Note: the PDK is modified. The flow below ran on IHP SG13G2 with a modified .lib file, in which the cells' delays, pin capacitances and power were randomly rescaled. The results are therefore not those of the original IHP SG13G2. The other PDK files (.lef, .gds, wire RC) are unchanged.

$ cat config.mk
export PLATFORM = ihp-sg13g2
export DESIGN_NAME = mem_access
export DESIGN_NICKNAME = d
export VERILOG_FILES = /design/src/rtl/mips_pkg.sv /design/src/rtl/load_align.sv /design/src/rtl/mem_access.sv
export SDC_FILE = /design/constraint.sdc
export NUM_CORES = 1
export LEC_CHECK = 0
export ABC_CLOCK_PERIOD_IN_PS = 1550
export CORE_MARGIN = 25
export CORE_UTILIZATION = 49
export CTS_CLUSTER_SIZE = 5
export DETAILED_ROUTE_END_ITERATION = 8
export DONT_BUFFER_PORTS = 1
export LIB_FILES = /design/modified/sg13g2_stdcell_typ_1p20V_25C.lib
export PLACE_DENSITY = 0.76
export SKIP_CTS_REPAIR_TIMING = 1
export SLEW_MARGIN = 20
export SYNTH_ARGS = -nofsm -noshare
export SYNTH_HDL_FRONTEND = slang
export SYNTH_HIERARCHICAL = 1
export SYNTH_SLANG_ARGS = --single-unit
$ cat constraint.sdc
create_clock -name clk -period 1.55 [get_ports clk]
set_input_delay 0.155 -clock clk [delete_from_list [all_inputs] [get_ports clk]]
set_output_delay 0.155 -clock clk [all_outputs]
set_load 0.005 [all_outputs]
$ cat src/rtl/mips_pkg.sv
// Shared definitions for the MEM stage: access sizes, FSM states and bus-lane helpers.
package mips_pkg;

    typedef enum logic [1:0] {
        SzByte  = 2'b00,
        SzHalf  = 2'b01,
        SzWord  = 2'b10,
        SzWordX = 2'b11
    } mem_size_t;

    typedef enum logic [1:0] {
        StIdle,
        StWait,
        StDone
    } ma_state_t;

    localparam int unsigned DefaultTimeout = 16;

    function automatic logic misaligned(input logic [1:0] size, input logic [1:0] a);
        case (mem_size_t'(size))
            SzByte:  return 1'b0;
            SzHalf:  return a[0];
            default: return a != 2'b00;
        endcase
    endfunction

    function automatic logic [3:0] byte_en(input logic [1:0] size, input logic [1:0] a);
        case (mem_size_t'(size))
            SzByte:  return 4'b0001 << a;
            SzHalf:  return a[1] ? 4'b1100 : 4'b0011;
            default: return 4'b1111;
        endcase
    endfunction

    function automatic logic [31:0] lane_wdata(input logic [1:0] size, input logic [31:0] d);
        case (mem_size_t'(size))
            SzByte:  return {4{d[7:0]}};
            SzHalf:  return {2{d[15:0]}};
            default: return d;
        endcase
    endfunction

endpackage

$ cat src/rtl/load_align.sv
// Picks the addressed lane out of a read word and sign- or zero-extends it to 32 bits.
module load_align
    import mips_pkg::*;
(
    input  logic [1:0]  addr,
    input  logic [1:0]  size,
    input  logic        is_unsigned,
    input  logic [31:0] rdata,
    output logic [31:0] result
);

    logic [7:0]  lane_b;
    logic [15:0] lane_h;

    always_comb begin
        case (addr)
            2'd0:    lane_b = rdata[7:0];
            2'd1:    lane_b = rdata[15:8];
            2'd2:    lane_b = rdata[23:16];
            default: lane_b = rdata[31:24];
        endcase
        lane_h = addr[1] ? rdata[31:16] : rdata[15:0];
    end

    always_comb begin
        case (mem_size_t'(size))
            SzByte:  result = {{24{~is_unsigned & lane_b[7]}}, lane_b};
            SzHalf:  result = {{16{~is_unsigned & lane_h[15]}}, lane_h};
            default: result = rdata;
        endcase
    end

endmodule

$ cat src/rtl/mem_access.sv
// MEM pipeline stage: drives a single-outstanding data bus request, stalls the front of the
// pipeline until ack or timeout, and formats load data for MEM/WB.
module mem_access
    import mips_pkg::*;
#(
    parameter int unsigned TIMEOUT = DefaultTimeout
) (
    input  logic        clk,
    input  logic        rst_n,
    input  logic        valid_e,
    input  logic [31:0] alu_res_e,
    input  logic [31:0] wdata_e,
    input  logic [4:0]  writereg_e,
    input  logic        RegWrite_e,
    input  logic        MemtoReg_e,
    input  logic        MemRead_e,
    input  logic        MemWrite_e,
    input  logic [1:0]  size_e,
    input  logic        unsigned_e,
    output logic        dmem_req,
    output logic        dmem_we,
    output logic [31:0] dmem_addr,
    output logic [31:0] dmem_wdata,
    output logic [3:0]  dmem_be,
    input  logic        dmem_ack,
    input  logic [31:0] dmem_rdata,
    output logic        stall_m,
    output logic [31:0] alu_res,
    output logic [31:0] mem_data,
    output logic [4:0]  writereg,
    output logic        RegWrite_m,
    output logic        MemtoReg_m,
    output logic        misalign,
    output logic        bus_err
);

    localparam int unsigned CntW = $clog2(TIMEOUT + 1);

    ma_state_t       state_q, state_d;
    logic [CntW-1:0] cnt_q;
    logic [31:0]     rdata_q;
    logic            bus_err_q;
    logic            mis_addr, mem_op, timeout_hit;
    logic [31:0]     load_val;

    assign mis_addr    = misaligned(size_e, alu_res_e[1:0]);
    assign mem_op      = valid_e & (MemRead_e | MemWrite_e) & ~mis_addr;
    assign timeout_hit = (cnt_q == CntW'(TIMEOUT - 1));

    always_ff @(posedge clk or negedge rst_n) begin
        if (!rst_n) begin
            state_q <= StIdle;
        end else begin
            state_q <= state_d;
        end
    end

    // Outputs are gated by rst_n so the whole stage reads as reset while it is held.
    always_comb begin
        state_d    = state_q;
        stall_m    = 1'b0;
        misalign   = 1'b0;
        RegWrite_m = 1'b0;
        case (state_q)
            StIdle:  if (mem_op) state_d = StWait;
            StWait:  if (dmem_ack || timeout_hit) state_d = StDone;
            StDone:  state_d = StIdle;
            default: state_d = StIdle;
        endcase
        if (rst_n) begin
            misalign   = (state_q == StIdle) & valid_e & (MemRead_e | MemWrite_e) & mis_addr;
            stall_m    = ((state_q == StIdle) & mem_op) | (state_q == StWait);
            RegWrite_m = RegWrite_e & valid_e & ~MemWrite_e & ~stall_m & ~misalign & ~bus_err_q;
        end
    end

    always_ff @(posedge clk or negedge rst_n) begin
        if (!rst_n) begin
            dmem_req   <= 1'b0;
            dmem_we    <= 1'b0;
            dmem_addr  <= '0;
            dmem_wdata <= '0;
            dmem_be    <= '0;
            cnt_q      <= '0;
            rdata_q    <= '0;
            bus_err_q  <= 1'b0;
        end else begin
            bus_err_q <= 1'b0;
            case (state_q)
                StIdle: begin
                    if (mem_op) begin
                        dmem_req   <= 1'b1;
                        dmem_we    <= MemWrite_e;
                        dmem_addr  <= {alu_res_e[31:2], 2'b00};
                        dmem_be    <= byte_en(size_e, alu_res_e[1:0]);
                        dmem_wdata <= lane_wdata(size_e, wdata_e);
                        cnt_q      <= '0;
                    end
                end
                StWait: begin
                    if (dmem_ack) begin
                        dmem_req <= 1'b0;
                        dmem_we  <= 1'b0;
                        rdata_q  <= dmem_rdata;
                    end else if (timeout_hit) begin
                        dmem_req  <= 1'b0;
                        dmem_we   <= 1'b0;
                        rdata_q   <= '0;
                        bus_err_q <= 1'b1;
                    end else begin
                        cnt_q <= cnt_q + 1'b1;
                    end
                end
                default: ;
            endcase
        end
    end

    load_align u_load_align (
        .addr        (alu_res_e[1:0]),
        .size        (size_e),
        .is_unsigned (unsigned_e),
        .rdata       (rdata_q),
        .result      (load_val)
    );

    assign mem_data   = (state_q == StDone && valid_e && MemRead_e) ? load_val : 32'h0;
    assign bus_err    = bus_err_q;
    assign alu_res    = alu_res_e;
    assign writereg   = writereg_e;
    assign MemtoReg_m = MemtoReg_e;

endmodule
$ cat ihp-sg13g2_excerpts/config.mk
# Some lines of ihp-sg13g2/config.mk
# A value set with ?= is a default, which the design's own settings replace.
export DONT_USE_CELLS += \
sg13g2_lgcp_1 \
sg13g2_sighold \
sg13g2_slgcp_1 \
sg13g2_dfrbp_2
export IO_PLACER_V ?= Metal2
export IO_PLACER_H ?= Metal3
export MIN_ROUTING_LAYER    ?= Metal2
export MAX_ROUTING_LAYER    ?= Metal5
$ cat ihp-sg13g2_excerpts/tech.lef
# Some lines of ihp-sg13g2/lef/sg13g2_tech.lef
LAYER Metal2
  TYPE ROUTING ;
  DIRECTION VERTICAL ;
  PITCH 0.48 ;
  WIDTH 0.20 ;
END Metal2
LAYER Metal3
  TYPE ROUTING ;
  DIRECTION HORIZONTAL ;
  PITCH 0.42 ;
  WIDTH 0.20 ;
END Metal3
LAYER Metal4
  TYPE ROUTING ;
  DIRECTION VERTICAL ;
  PITCH 0.48 ;
  WIDTH 0.20 ;
END Metal4
LAYER Metal5
  TYPE ROUTING ;
  DIRECTION HORIZONTAL ;
  PITCH 0.42 ;
  WIDTH 0.20 ;
END Metal5
# Some lines of ihp-sg13g2/lef/sg13g2_stdcell.lef
SITE CoreSite
  CLASS CORE ;
  SIZE 0.48 BY 3.78 ;
END CoreSite
$ cat ihp-sg13g2_excerpts/setRC.tcl
# Some lines of ihp-sg13g2/setRC.tcl
# Resistance in kohm and capacitance in pF, per um of wire. Final timing uses extracted values instead.
set_layer_rc -layer Metal2 -resistance 2.53519E-03 -capacitance 1.69121E-04
set_layer_rc -layer Metal3 -resistance 1.54329E-03 -capacitance 1.82832E-04
set_layer_rc -layer Metal4 -resistance 6.31424E-04 -capacitance 1.66454E-04
set_layer_rc -layer Metal5 -resistance 6.84051E-04 -capacitance 8.57431E-05
set_wire_rc -signal -resistance 2.07259E-03 -capacitance 1.73072E-04
set_wire_rc -clock -resistance 2.48603E-03 -capacitance 1.44812E-04
$ cat ihp-sg13g2_excerpts/modified/cells.lib
/* modified .lib (not the original values) */
/* An excerpt, not the whole library; the values are the modified ones that the flow read. Cells:
   for some kinds of gate, the type with the most instances after synthesis of run 1. It also covers
   part of the worst setup path after layout of run 1. Delay tables are given for some arcs of that
   path, cut to the rows and columns near its slews and loads. Where several tables fit an arc's
   edges, the slowest sets its delay; tables that set no delay on this path are left out. Further
   tables are examples, with their first few index points only. Everything else is left out. */
/* /design/modified/sg13g2_stdcell_typ_1p20V_25C.lib (modified) */
library (sg13g2_stdcell_typ_1p20V_25C) {
  delay_model : table_lookup;
  capacitive_load_unit (1,pf);
  leakage_power_unit : "1pW";
  time_unit : "1ns";
  voltage_unit : "1V";
  nom_voltage : 1.2;
  power_lut_template (POWER_7x7ds1) {
    variable_1 : input_transition_time;
    variable_2 : total_output_net_capacitance;
  }
  lu_table_template (TIMING_DELAY_7x7ds1) {
    variable_1 : input_net_transition;
    variable_2 : total_output_net_capacitance;
  }
  power_lut_template (passive_POWER_7x1ds1) {
    variable_1 : input_transition_time;
  }
  cell (sg13g2_a21o_1) {
    area : 12.7008;
    cell_leakage_power : 104.475;
    pin (X) {
      direction : "output";
      function : "((A1*A2)+B1)";
      timing () {
        related_pin : "B1";
        timing_sense : positive_unate;
        timing_type : combinational;
        when : "(A1 * !A2)";
        cell_fall (TIMING_DELAY_7x7ds1) {
          index_1 ("0.0186, 0.0966");
          index_2 ("0.001, 0.0234, 0.039");
          values ( \
            "0.1289, 0.221297, 0.272702", \
            "0.175246, 0.268175, 0.320035" \
          );
        }
      }
      internal_power () {
        related_pin : "B1";
        rise_power (POWER_7x7ds1) {
          index_1 ("0.0186, 0.0966, 0.174");
          index_2 ("0.001, 0.0234");
          values ( \
            "0.00454449, 0.00484707", \
            "0.00428561, 0.00454241", \
            "0.00429076, 0.00446178" \
          );
        }
      }
    }
    pin (A1) {
      direction : "input";
      capacitance : 0.00233712;
    }
    pin (A2) {
      direction : "input";
      capacitance : 0.00241431;
    }
    pin (B1) {
      direction : "input";
      capacitance : 0.0022632;
    }
  }
  cell (sg13g2_and2_1) {
    area : 9.072;
    cell_leakage_power : 122.473;
    pin (X) {
      direction : "output";
      function : "(A*B)";
      timing () {
        related_pin : "B";
        timing_sense : positive_unate;
        timing_type : combinational;
        cell_fall (TIMING_DELAY_7x7ds1) {
          index_1 ("0.0186, 0.0966, 0.174");
          index_2 ("0.001, 0.0234");
          values ( \
            "0.064517, 0.123863", \
            "0.102234, 0.162768", \
            "0.126905, 0.188854" \
          );
        }
      }
    }
    pin (A) {
      direction : "input";
      capacitance : 0.00254256;
    }
    pin (B) {
      direction : "input";
      capacitance : 0.00253612;
    }
  }
  cell (sg13g2_buf_1) {
    area : 7.2576;
    cell_leakage_power : 54.0553;
    pin (X) {
      direction : "output";
      function : "A";
    }
    pin (A) {
      direction : "input";
      capacitance : 0.00239919;
    }
  }
  cell (sg13g2_buf_8) {
    area : 23.5872;
    pin (X) {
      direction : "output";
      function : "A";
      timing () {
        related_pin : "A";
        timing_sense : positive_unate;
        timing_type : combinational;
        cell_fall (TIMING_DELAY_7x7ds1) {
          index_1 ("0.0186, 0.0966, 0.174");
          index_2 ("0.001, 0.1872");
          values ( \
            "0.0857355, 0.174874", \
            "0.136269, 0.227053", \
            "0.169914, 0.263641" \
          );
        }
      }
    }
    pin (A) {
      direction : "input";
      capacitance : 0.00907973;
    }
  }
  cell (sg13g2_dfrbpq_1) {
    area : 48.9888;
    cell_leakage_power : 306.31;
    pin (Q) {
      direction : "output";
      function : "IQ";
    }
    pin (CLK) {
      direction : "input";
      capacitance : 0.00246502;
      internal_power () {
        rise_power (passive_POWER_7x1ds1) {
          index_1 ("0.0186, 0.0966, 0.174");
          values ( \
            "0.00905838, 0.00874161, 0.00876326" \
          );
        }
      }
    }
    pin (D) {
      direction : "input";
      capacitance : 0.00126346;
    }
    pin (RESET_B) {
      direction : "input";
      capacitance : 0.00452713;
    }
    ff (IQ,IQN) {
      clear : "RESET_B'";
      clocked_on : "CLK";
      next_state : "D";
    }
  }
  cell (sg13g2_dfrbpq_2) {
    area : 50.8032;
    pin (Q) {
      direction : "output";
      function : "IQ";
      timing () {
        related_pin : "CLK";
        timing_sense : non_unate;
        timing_type : rising_edge;
        cell_fall (TIMING_DELAY_7x7ds1) {
          index_1 ("0.0186, 0.0966, 0.174");
          index_2 ("0.001, 0.0468, 0.078");
          values ( \
            "0.121761, 0.167293, 0.192886", \
            "0.149192, 0.194672, 0.220293", \
            "0.167672, 0.213148, 0.238772" \
          );
        }
      }
    }
    pin (CLK) {
      direction : "input";
      capacitance : 0.00247336;
    }
    pin (D) {
      direction : "input";
      capacitance : 0.00126672;
    }
    pin (RESET_B) {
      direction : "input";
      capacitance : 0.00456634;
    }
    ff (IQ,IQN) {
      clear : "RESET_B'";
      clocked_on : "CLK";
      next_state : "D";
    }
  }
  cell (sg13g2_inv_1) {
    area : 5.4432;
    cell_leakage_power : 37.8019;
    pin (Y) {
      direction : "output";
      function : "!(A)";
      timing () {
        related_pin : "A";
        timing_sense : negative_unate;
        timing_type : combinational;
        cell_rise (TIMING_DELAY_7x7ds1) {
          index_1 ("0.0186, 0.0966");
          index_2 ("0.001, 0.0234, 0.039");
          values ( \
            "0.0271454, 0.112064, 0.169141", \
            "0.0525801, 0.16814, 0.227491" \
          );
        }
      }
    }
    pin (A) {
      direction : "input";
      capacitance : 0.00321154;
    }
  }
  cell (sg13g2_mux2_1) {
    area : 18.144;
    cell_leakage_power : 167.511;
    pin (X) {
      direction : "output";
      function : "(!S*A0)+(S*A1)";
      timing () {
        related_pin : "A1";
        timing_sense : positive_unate;
        timing_type : combinational;
        cell_fall (TIMING_DELAY_7x7ds1) {
          index_1 ("0.0186, 0.0966");
          index_2 ("0.001, 0.0234, 0.039");
          values ( \
            "0.0853543, 0.151156, 0.184171", \
            "0.113234, 0.179905, 0.213091" \
          );
        }
      }
      internal_power () {
        related_pin : "S";
        rise_power (POWER_7x7ds1) {
          index_1 ("0.0186, 0.0966");
          index_2 ("0.001, 0.0234");
          values ( \
            "0.00707988, 0.00737675", \
            "0.00700864, 0.00729045" \
          );
        }
      }
    }
    pin (A0) {
      direction : "input";
      capacitance : 0.00311422;
    }
    pin (A1) {
      direction : "input";
      capacitance : 0.00323076;
    }
    pin (S) {
      direction : "input";
      capacitance : 0.00565635;
    }
  }
  cell (sg13g2_nand2_1) {
    area : 7.2576;
    cell_leakage_power : 69.0588;
    pin (Y) {
      direction : "output";
      function : "!(A*B)";
    }
    pin (A) {
      direction : "input";
      capacitance : 0.0031168;
    }
    pin (B) {
      direction : "input";
      capacitance : 0.00321637;
    }
  }
  cell (sg13g2_nand2_2) {
    area : 10.8864;
    pin (Y) {
      direction : "output";
      function : "!(A*B)";
      timing () {
        related_pin : "A";
        timing_sense : negative_unate;
        timing_type : combinational;
        cell_rise (TIMING_DELAY_7x7ds1) {
          index_1 ("0.0186, 0.0966, 0.174");
          index_2 ("0.001, 0.0468");
          values ( \
            "0.0218759, 0.0927616", \
            "0.0416999, 0.138407", \
            "0.0512785, 0.17437" \
          );
        }
      }
    }
    pin (A) {
      direction : "input";
      capacitance : 0.00603895;
    }
    pin (B) {
      direction : "input";
      capacitance : 0.00617018;
    }
  }
  cell (sg13g2_nor2b_1) {
    area : 9.072;
    cell_leakage_power : 96.3909;
    pin (Y) {
      direction : "output";
      function : "!(A+!B_N)";
      timing () {
        related_pin : "A";
        timing_sense : negative_unate;
        timing_type : combinational;
        cell_rise (TIMING_DELAY_7x7ds1) {
          index_1 ("0.0186, 0.0966, 0.174");
          index_2 ("0.001, 0.0234");
          values ( \
            "0.0388542, 0.184897", \
            "0.0640795, 0.223696", \
            "0.0776779, 0.260482" \
          );
        }
      }
    }
    pin (A) {
      direction : "input";
      capacitance : 0.00271884;
    }
    pin (B_N) {
      direction : "input";
      capacitance : 0.00210731;
    }
  }
  cell (sg13g2_o21ai_1) {
    area : 9.072;
    cell_leakage_power : 93.7136;
    pin (Y) {
      direction : "output";
      function : "!((A1+A2)*B1)";
      timing () {
        related_pin : "B1";
        timing_sense : negative_unate;
        timing_type : combinational;
        when : "(!A1 * A2)";
        cell_fall (TIMING_DELAY_7x7ds1) {
          index_1 ("0.0186, 0.0966");
          index_2 ("0.001, 0.0234, 0.039");
          values ( \
            "0.0290059, 0.11915, 0.180201", \
            "0.0487528, 0.15666, 0.218629" \
          );
        }
      }
    }
    pin (A1) {
      direction : "input";
      capacitance : 0.00289953;
    }
    pin (A2) {
      direction : "input";
      capacitance : 0.00287292;
    }
    pin (B1) {
      direction : "input";
      capacitance : 0.00276028;
    }
  }
  cell (sg13g2_or2_1) {
    area : 9.072;
    cell_leakage_power : 68.937;
    pin (X) {
      direction : "output";
      function : "(A+B)";
      timing () {
        related_pin : "A";
        timing_sense : positive_unate;
        timing_type : combinational;
        cell_rise (TIMING_DELAY_7x7ds1) {
          index_1 ("0.0186, 0.0966, 0.174");
          index_2 ("0.001, 0.0234");
          values ( \
            "0.059185, 0.128458", \
            "0.0982069, 0.168029", \
            "0.123372, 0.194107" \
          );
        }
      }
    }
    pin (A) {
      direction : "input";
      capacitance : 0.00241938;
    }
    pin (B) {
      direction : "input";
      capacitance : 0.00225118;
    }
  }
  cell (sg13g2_tielo) {
    area : 7.2576;
    cell_leakage_power : 34.7088;
    pin (L_LO) {
      direction : "output";
      function : "0";
    }
  }
  cell (sg13g2_xor2_1) {
    area : 14.5152;
    cell_leakage_power : 86.864;
    pin (X) {
      direction : "output";
      function : "(A^B)";
      timing () {
        related_pin : "A";
        timing_sense : non_unate;
        timing_type : combinational;
        cell_rise (TIMING_DELAY_7x7ds1) {
          index_1 ("0.0186, 0.0966");
          index_2 ("0.001, 0.0234, 0.039");
          values ( \
            "0.0751695, 0.244054, 0.359722", \
            "0.111795, 0.286422, 0.402467" \
          );
        }
      }
    }
    pin (A) {
      direction : "input";
      capacitance : 0.00700923;
    }
    pin (B) {
      direction : "input";
      capacitance : 0.00626544;
    }
  }
}
The following results are with the modified .lib, not the original.
Cells and area after synthesis of run 1, for the excerpt's cell types

Cells by type:

| library cell     | number | total area (um^2) |
|---|---|---|
| dfrbpq_1         | 108    | 5290.8 |
| mux2_1           | 82     | 1487.8 |
| and2_1           | 68     | 616.9 |
| a21o_1           | 62     | 787.4 |
| buf_1            | 50     | 362.9 |
| nand2_1          | 37     | 268.5 |
| o21ai_1          | 23     | 208.7 |
| nor2b_1          | 20     | 181.4 |
| inv_1            | 8      | 43.5 |
| buf_8            | 7      | 165.1 |
| or2_1            | 2      | 18.1 |
| xor2_1           | 1      | 14.5 |
| nand2_2          | 1      | 10.9 |
| tielo            | 1      | 7.3 |
| other types (20) | 97     | 1216.8 |
| all cells        | 567    | 10680.7 |

Cell delays on the worst setup path of the routed design of run 1

Extracted parasitics: loads include the wires, and delays are computed at the effective capacitance, not at the whole load.

Kind: flip-flop to output port
Launch clock arrival: 0.4286 ns

Arc by arc:

| library cell | timing arc | transitions  | wire delay to the input (ns) | slew at the input (ns) | load capacitance (pF) | cell delay (ns) | arrival at the output (ns) |
|---|---|---|---|---|---|---|---|
| dfrbpq_2     | CLK -> Q   | rise -> fall | 0.0000                       | 0.0452                 | 0.0256                | 0.1554          | 0.5839 |
| mux2_1       | A1 -> X    | fall -> fall | 0.0005                       | 0.0378                 | 0.0159                | 0.1359          | 0.7203 |
| nand2_2      | A -> Y     | fall -> rise | 0.0002                       | 0.0638                 | 0.0036                | 0.0382          | 0.7586 |
| o21ai_1      | B1 -> Y    | rise -> fall | 0.0000                       | 0.0283                 | 0.0090                | 0.0644          | 0.8231 |
| buf_2        | A -> X     | fall -> fall | 0.0002                       | 0.0697                 | 0.0341                | 0.1761          | 0.9993 |
| buf_8        | A -> X     | fall -> fall | 0.0009                       | 0.0882                 | 0.0189                | 0.1395          | 1.1398 |
| a21o_1       | B1 -> X    | fall -> fall | 0.0000                       | 0.0337                 | 0.0038                | 0.1492          | 1.2890 |
| and2_1       | B -> X     | fall -> fall | 0.0000                       | 0.0417                 | 0.0111                | 0.1026          | 1.3916 |

Arrival: 1.3918 ns
Required time: 1.3950 ns
Setup slack: 0.0032 ns

The following results are with the modified .lib, not the original.
==> out/qor.yml, run 1 <==
floorplanning:
  die_y_um: 198
  n_tap_cell: 0
  die_x_um: 198
  io_pins: 256
  coreArea_sq_um: 21100
  die_area_sq_um: 39100
  rows: 38
  initial_utilization: 0.506
finish:
  seq_area_sq_um: 5300
  fill_cells: 989
  fin_nets: 763
  fin_util: 0.596
  drive_above_1_share: 0.0842
  diodes: 0
  area_delta_synth_final_pct: 17.7
  multi_input_area_sq_um: 4410
critical_path:
  timing.rr.end: "dmem_addr[11]"
  start_kind: "flop"
  cp_max_fo: 7
  criticalPathCategory: "reg2out"
  rr_startpoint: "state_q[0]"
  cp-end-kind: "output pin"
  regToRegSetupSlack_ns: 0.10
  cp_data_required_time_ns: 1.39
  reg2regPathDepth: 6
  crit_arrival_ns: 1.39
synthesis:
  synth_top_area_cell: "dfrbpq_1"
  syn_avg_cell_area_sq_um: 18.8
  ys_seq_elements: 108
  syn_inst: 567
  ys_warn_count: 4
  synth_comb_area_leader: "multiplexers"
  muxShareOfSynthArea: 0.141
  synth-xor-area-share: 0.00136
  synth_top_cell_area_share: 0.495
  netlist_area_sq_um: 10700
  synth_area_leaders: "dfrbpq_1 50%, mux2_1 14%, a21o_1 7.4%"
  synth_compound_area_frac: 0.130
  seq_area_frac_synth: 0.495
  synthDistinctLibCells: 34
  synthSimpleGateAreaFrac: 0.139
sta:
  finalSetupViolCount: 0
  whs_ns: -0.183
  maxSlewHeadroom: 0.694
  fin_worst_skew_ns: 0.00404
  fmax_ghz: 0.646
  hold_viol: 112
  worst_pin_slew_ns: 0.768
  drv_slew: 0
  period_needed_ns: 1.55
  rsz0062_at_grt: "yes"
  finalCritPeriodShare: 0.998
  drv_fanout: 2
grt:
  antenna_found_initial: 0
  overflow: 0
  grt_max_degree: 112
  grt_pass1_wl_mm: 34.1
  grtUsageTotal: 0.0804
  gr-max-usage-layer: "Metal2"
  grt_pass1_vias: 4102
  use_metal2: 0.202
  gr-usage-metal4: 0.00317
  grt_use_metal3: 0.125
detailed_routing:
  drc: 0
  finalWirelength_mm: 26.6
  vias_per_cell: 6.87
  vias: 4486
  drtIter0Drc: 432
  ant_nets: 0
  metal4_length_mm: 1.55
  drtPass1Iterations: 4
  wirelength_metal2_mm: 14.2
  routed-wl-metal3_mm: 10.9
  wl_per_cell_um: 40.8
clocking:
  path_clk_slew_ns: 0.05
  worstSkewPairLatency_ns: 0.43
  cts-root-buf: "buf_8"
  cts_buffers: 17
  clock_sinks: 108
  tritoncts: "built"
  clock_path_buffers: 2
  cts.htree.levels: 4
outcome:
  violations: "negative hold slack, max-fanout violations"
  outcome: "finished with violations"
power_and_ir_drop:
  switching_share: 0.248
  power_frac_comb: 0.178
  intPower_uw: 6810
  pwr-share-clk: 0.237
  power_leakage_uw: 0.392
  ir_drop_uv: 7800
  switching_power_uw: 2250
  seq_power_share: 0.586
  powerDensity_nw_per_um2: 721
worst_hold_path:
  holdCritPathClass: "in2async"
placed_design:
  hpwl_mm: 18.8
  gp_congestion: 0.577
  port_buffers: 0
job:
  drv_cap: 0
[cell type report]
| cell class | instances | area share |
|---|---|---|
| clock buffers | 21 | 0.0625 |
| multi-input cells | 374 | 0.351 |
| inverters | 8 | 0.00346 |
| tie cells | 2 | 0.00115 |
| repair buffers | 140 | 0.161 |
| flip-flops and latches | 108 | 0.421 |
[flip-flops by register name, summed over array words and instances, names as in the netlist]
name        cells
rdata_q        32
dmem_be         4
state_q         2
cnt_q           5
bus_err         1
dmem_req        1
dmem_we         1
dmem_addr      30
dmem_wdata     32
[synthesized netlist by cell type, drive strengths merged]
cell type,n
nor3,3
nor4,4
nor2b,23
nand2,38
dfrbpq,108
or3,1
nand4,4
mux2,83
tielo,1
inv,8
nand2b,4
nand3b,2
or2,2
a21o,63
nand3,4
o21ai,23
a21oi,20
and3,3
buf,76
nor2,10
and2,68
xor2,1
a22oi,18
[worst max-delay path, cell delays in order (launching register included)]
cell	delay (ns)
dfrbpq_2	0.16
mux2_1	0.14
nand2_2	0.04
o21ai_1	0.06
buf_2	0.18
buf_8	0.14
a21o_1	0.15
and2_1	0.10
[layer usage]
metal   up-vias  part of all wire
Metal1     2153                 -
Metal2     2124              0.53
Metal3      209              0.41
Metal4        0             0.058
Metal5        -                 0
[kinds of logic after synthesis]
| family | after synthesis |
|---|---|
| other | 1 |
| and+or+nand+nor | 166 |
| buffers and inverters | 84 |
| muxes | 83 |
| DFF | 108 |
| xor gates and xnor gates | 1 |
| AOI/OAI and AO/OA | 124 |
[worst max-delay path by stage]
| stage | from | end | cells after the start |
|---|---|---|---|
| floorplan | alu_res_e[1] | mem_data[21] | 7 |
| global placement | state_q[0] | dmem_wdata[28] | 6 |
| detailed placement | state_q[0] | dmem_addr[17] | 6 |
| CTS | rdata_q[31] | mem_data[19] | 6 |
| global route | rdata_q[23] | mem_data[27] | 7 |
| finish | rdata_q[23] | mem_data[27] | 7 |
[through the flow]
step | setup TNS [ns] | std cells | cell area, sq um | setup WS [ns] | total power (uW)
2_1_floorplan | 0 | 568 | 10700 | 0.376 | 6250
3_3_place_gp | 0 | 524 | 10000 | 0.229 | 6650
3_5_place_dp | 0 | 524 | 10000 | 0.172 | 6740
4_1_cts | -2.89 | 545 | 10800 | -0.219 | 8920
5_1_grt | -0.740 | 653 | 12600 | -0.102 | 9510
6_report | 0 | 653 | 12600 | 0.00319 | 9060
[power groups by stage]
stage	combinational (uW)	sequential (uW)	clock (uW)
floorplan	1300	4950	0
CTS	1390	5330	2200
finish	1610	5310	2140
global route	1780	5440	2280
global placement	1320	5330	0
detailed placement	1390	5340	0
[placed cells by master, fill, tap and decap left out, types with 2 or more instances in the layout]
cell type	Yosys	layout
a21o_1	62	62
a21oi_1	20	20
a22oi_1	18	18
and2_1	68	67
and3_1	2	2
buf_1	50	21
buf_16	6	16
buf_2	8	16
buf_4	5	2
buf_8	7	4
dfrbpq_1	108	105
dfrbpq_2	0	3
dlygate4sd3_1	0	102
inv_1	8	8
mux2_1	82	82
nand2_1	37	35
nand2_2	1	3
nand2b_1	2	2
nand2b_2	2	2
nand3_1	4	4
nand3b_1	2	2
nand4_1	4	4
nor2_1	9	8
nor2_2	1	2
nor2b_1	20	20
nor2b_2	3	3
nor3_1	3	3
nor4_1	4	4
o21ai_1	23	23
or2_1	2	2
tielo	1	2
No activity file was read; power rests on OpenSTA's default activity.
==> run 2: changes to the inputs <==
- ABC_CLOCK_PERIOD_IN_PS: 1550 -> 1750
- CAP_MARGIN: default -> 5
- clock period: 1.55 -> 1.75 ns (I/O delays scaled with it)
The following results are with the modified .lib, not the original.
==> run 2 against run 1 <==
Critical endpoint is now mem_data[31]. Clock skew rose by 0.0079 ns. Cell count rose by 0.15%. Clock-buffer cell count did not move. Utilization rose by 0.077 points. Critical path depth fell by 1. The flow still finishes with violations (negative hold slack, max-fanout violations). Largest cell class unchanged. Flip-flop and latch count did not move. First-iteration DRC count fell by 14%. Largest power group unchanged. Sequential power fell by 11%. Global-route usage rose by 0.15 points.
==> out/qor.yml, run 2 (synthesis gave the netlist of run 1 again) <==
sta:
  worst_pin_slew_ns: 0.358  # -0.410 ns
  finalSetupViolCount: 0  # unchanged
  finalCritPeriodShare: 0.930
  whs_ns: -0.175  # +0.00845 ns
  rsz0062_at_grt: "no"
  maxSlewHeadroom: 0.857  # +0.164
  period_needed_ns: 1.63
  drv_slew: 0  # unchanged
  hold_viol: 118  # +5.4%
  drv_fanout: 1  # -1
  setup_ws_ns: 0.123  # +0.120 ns
  fin_worst_skew_ns: 0.0119  # +0.00787 ns
  fmax_ghz: 0.615
critical_path:
  cp_max_fo: 5  # -2
  crit_arrival_ns: 1.45  # +0.06 ns
  timing.rr.end: "dmem_be[3]"
  cp-end-kind: "output pin"
  rr_startpoint: "state_q[0]"
  cp_data_required_time_ns: 1.57  # +0.18 ns
  criticalPathCategory: "reg2out"
  start_kind: "flop"
  reg2regPathDepth: 5  # -1
  regToRegSetupSlack_ns: 0.25  # +0.15 ns
floorplanning:
  die_area_sq_um: 39100  # unchanged
  die_x_um: 198  # unchanged
  die_y_um: 198  # unchanged
  rows: 38  # unchanged
  n_tap_cell: 0  # unchanged
  initial_utilization: 0.506  # unchanged
  io_pins: 256  # unchanged
  coreArea_sq_um: 21100  # unchanged
clocking:
  cts_buffers: 17  # unchanged
  worstSkewPairLatency_ns: 0.44  # about the same
  clock_sinks: 108  # unchanged
  cts-root-buf: "buf_8"
  cts.htree.levels: 4  # unchanged
  path_clk_slew_ns: 0.05  # about the same
  tritoncts: "built"
  clock_path_buffers: 2  # unchanged
grt:
  grt_pass1_wl_mm: 34.5  # +0.97%
  antenna_found_initial: 0  # unchanged
  grt_pass1_vias: 4130  # +0.68%
  overflow: 0  # unchanged
  grt_max_degree: 112  # unchanged
  grtUsageTotal: 0.0820  # +0.00154
worst_hold_path:
  holdCritPathClass: "in2async"
placed_design:
  placed_area_sq_um: 9990  # -0.29%
  hpwl_mm: 19.0  # +1.1%
  dp.cells: 522  # -0.38%
  gp_congestion: 0.579  # +0.36%
  port_buffers: 0  # unchanged
  place_ws_ns: 0.357  # +0.185 ns
detailed_routing:
  vias_per_cell: 6.93  # +0.87%
  drtPass1Iterations: 5  # +1
  drtIter0Drc: 370  # -14%
  drc: 0  # unchanged
  vias: 4532  # +1.0%
  ant_nets: 0  # unchanged
  finalWirelength_mm: 26.7  # +0.24%
  wl_per_cell_um: 40.8  # about the same
  routed-wl-metal3_mm: 11.2  # +2.2%
  wirelength_metal2_mm: 14.5  # +2.1%
  metal4_length_mm: 1.08  # -30%
power_and_ir_drop:
  power_leakage_uw: 0.392  # +0.15%
  powerDensity_nw_per_um2: 636  # -12%
  power.total_uw: 8010  # -12%
  ir_drop_uv: 5940  # -24%
finish:
  fill_cells: 976  # -1.3%
  layout_common_cells: "110 x dlygate4sd3_1, 108 x dfrbpq_1, 82 x mux2_1"
  reg_top3: "dmem_wdata (32), rdata_q (32), dmem_addr (30)"
  final_common_cell: "dlygate4sd3_1"
  drive_above_1_share: 0.0627  # -0.0215
  fin_cells: 654  # +0.15%
  fin_nets: 764  # +0.13%
  diodes: 0  # unchanged
  area_delta_synth_final_pct: 17.9
  design_area_sq_um: 12600  # +0.13%
outcome:
  violations: "negative hold slack, max-fanout violations"
  outcome: "finished with violations"
job:
  drv_cap: 0  # unchanged
-- run 2: worst max-delay path by stage --
stage / start / cells after the start / end
floorplan: alu_res_e[1] / 7 / mem_data[21]
global placement: state_q[0] / 4 / mem_data[28]
detailed placement: size_e[1] / 6 / mem_data[26]
CTS: state_q[0] / 4 / mem_data[22]
global route: state_q[0] / 4 / mem_data[23]
finish: rdata_q[31] / 6 / mem_data[31]
-- run 2: area by class of cell --
| cell class | instances | area (sq um) | share of cell area |
|---|---|---|---|
| inverters | 8 | 43.5 | 0.00346 |
| multi-input cells | 374 | 4400 | 0.349 |
| tie cells | 2 | 14.5 | 0.00115 |
| repair buffers | 141 | 2060 | 0.163 |
| flip-flops and latches | 108 | 5290 | 0.420 |
| clock buffers | 21 | 786 | 0.0624 |
-- run 2: per-stage QoR --
step / utilization / setup TNS, ns
6_report: 0.597 / 0
5_1_grt: 0.597 / 0
4_1_cts: 0.511 / -1.58
3_5_place_dp: 0.474 / 0
3_3_place_gp: 0.474 / 0
2_1_floorplan: - / 0
-- run 2: power by group --
part / internal [uW] / switching (uW)
clock: 1210 / 703
sequential: 4020 / 687
combinational: 808 / 590
-- run 2: worst max-delay path, cell delays in order (launching register included) --
cell,delay [ns]
dfrbpq_1,0.16
mux2_2,0.11
nand2b_2,0.05
o21ai_1,0.21
buf_2,0.22
a21o_1,0.15
and2_1,0.12
-- run 2: routing by layer --
metal	part of all wire	track usage	vias to the layer above
Metal5	0	0	-
Metal4	0.040	0.00283	0
Metal3	0.42	0.129	180
Metal2	0.54	0.205	2189
Metal1	-	-	2163
==> run 3: changes to the inputs <==
- PLACE_DENSITY: 0.76 -> 0.66
The following results are with the modified .lib, not the original.
==> run 3 against run 2 <==
The run still ends with negative hold slack, max-fanout violations unresolved. Clock power is essentially flat. Non-clock buffer count fell by 8. Clock skew shrank 0.0033 ns. Fmax increased by 0.71%. Routed wire length decreased by 5.4%. Critical path depth unchanged. Power down 0.68%. Largest cell class unchanged.
==> out/qor.yml, run 3 (synthesis gave the netlist of run 1 again) <==
finish:
  fin_util: 0.592  # -0.00430
  final_common_cell: "dfrbpq_1"
  fin_nets: 756  # -1.0%
  fill_cells: 1024  # +4.9%
  seq_area_sq_um: 5290  # about the same
  layout_common_cells: "106 x dfrbpq_1, 102 x dlygate4sd3_1, 82 x mux2_1"
  design_area_sq_um: 12500  # -0.72%
  multi_input_area_sq_um: 4400  # unchanged
  reg_top3: "dmem_wdata (32), rdata_q (32), dmem_addr (30)"
  area_delta_synth_final_pct: 17.0
  diodes: 0  # unchanged
  drive_above_1_share: 0.0728  # +0.0101
critical_path:
  slowest_delay_ns: 0.23  # about the same
  cp-end-kind: "output pin"
  crit_arrival_ns: 1.44  # about the same
  criticalPathCategory: "reg2out"
  start_kind: "flop"
  crit_slowest_cell: "buf_2"
  worstPathCellList: "mux2_2, nand2b_2, o21ai_1, buf_2, a21o_1, and2_1"
  path_buf_inv: 1  # unchanged
  cp_max_fo: 5  # unchanged
  cpLargestDelayFamily: "compound AO/OA/AOI/OAI gates"
  cp_data_required_time_ns: 1.57  # about the same
sta:
  hold_viol: 108  # -8.5%
  rsz0062_at_grt: "no"
  finalSetupViolCount: 0  # unchanged
  drv_fanout: 2  # +1
  worst_pin_slew_ns: 0.812  # +0.454 ns
  maxSlewHeadroom: 0.676  # -0.181
  drv_slew: 0  # unchanged
  fmax_ghz: 0.619  # +0.71%
  fin_worst_skew_ns: 0.00859  # -0.00332 ns
  whs_ns: -0.169  # +0.00577 ns
  period_needed_ns: 1.62  # -0.0114 ns
  finalCritPeriodShare: 0.923  # -0.00652
detailed_routing:
  vias: 4256  # -6.1%
  ant_nets: 0  # unchanged
  wl_per_cell_um: 39.1  # -4.2%
  drtIter0Drc: 236  # -36%
  vias_per_cell: 6.59  # -4.9%
  finalWirelength_mm: 25.3  # -5.4%
  drtPass1Iterations: 4  # -1
  metal4_length_um: 389  # -64%
  wirelength_metal2_mm: 13.3  # -7.8%
  routed-wl-metal3_mm: 11.5  # +3.4%
  drc: 0  # unchanged
grt:
  overflow: 0  # unchanged
  grtUsageTotal: 0.0794  # -0.00254
  grt_pass1_wl_mm: 33.5  # -2.9%
  grt_max_degree: 112  # unchanged
  grt_pass1_vias: 4061  # -1.7%
  antenna_found_initial: 0  # unchanged
floorplanning:
  initial_utilization: 0.506  # unchanged
  die_area_sq_um: 39100  # unchanged
  die_x_um: 198  # unchanged
  rows: 38  # unchanged
  coreArea_sq_um: 21100  # unchanged
  die_y_um: 198  # unchanged
  n_tap_cell: 0  # unchanged
  io_pins: 256  # unchanged
power_and_ir_drop:
  power_leakage_uw: 0.390  # -0.67%
  powerDensity_nw_per_um2: 637  # about the same
  ir_drop_uv: 4740  # -20%
  power.total_uw: 7960  # -0.68%
worst_hold_path:
  holdCritPathClass: "in2async"
clocking:
  worstSkewPairLatency_ns: 0.43  # about the same
  cts-root-buf: "buf_8"
  path_clk_slew_ns: 0.05  # about the same
  clock_path_buffers: 2  # unchanged
  tritoncts: "built"
  cts_buffers: 17  # unchanged
  clock_sinks: 108  # unchanged
  cts.htree.levels: 4  # unchanged
placed_design:
  gp_congestion: 0.558  # -3.5%
  placed_area_sq_um: 10000  # +0.35%
  hpwl_mm: 18.5  # -3.0%
  port_buffers: 0  # unchanged
outcome:
  outcome: "finished with violations"
  violations: "negative hold slack, max-fanout violations"
job:
  drv_cap: 0  # unchanged
## run 3: cell count changes in the layout (fill, tap and decap cells not counted), sizes merged
cell	change
dlygate4sd3	-8
## run 3: power by group
group / switching (uW) / total, uW / internal [uW]
Clock: 687 / 1890 / 1200
Sequential: 659 / 4680 / 4020
Combinational: 581 / 1390 / 805
Total: 1930 / 7960 / 6030
## run 3: stage by stage
stage                     cells  hold slack, ns  setup TNS [ns]  setup slack, ns
after CTS                   543          -0.213          -0.531          -0.0727
after global placement      522           0.211               0            0.309
after floorplan             568           0.194               0            0.536
final                       646          -0.169               0            0.135
after detailed placement    522           0.205               0            0.245
after global routing        646          -0.154               0          0.00998
## run 3: final cells by class
cell class                 count  area share
tie                            2     0.00116
sequential                   108       0.424
inverter                       8     0.00348
timing repair buffer         133       0.157
clock buffer                  21      0.0629
multi-input combinational    374       0.352
## run 3: worst paths after layout
path / cells past startpoint / start / slack, ns / to
setup / recovery: 6 / rdata_q[15] / 0.13 / mem_data[31]
hold / removal: 0 / rst_n / -0.17 / dmem_addr[22]
setup reg to reg: 6 / state_q[0] / 0.24 / dmem_wdata[29]
hold reg to reg: 1 / cnt_q[4] / 0.22 / bus_err
max in group asynchronous: 0 / rst_n / 1.88 / dmem_wdata[24]
min in group clk: 4 / valid_e / 0.02 / dmem_be[3]
## run 3: metal layers
layer / vias to the layer above / share of wire / global-route usage
Metal4: 0 / 0.015 / 0.00193
Metal1: 2144 / - / -
Metal3: 63 / 0.46 / 0.133
Metal2: 2049 / 0.53 / 0.189
Metal5: - / 0 / 0
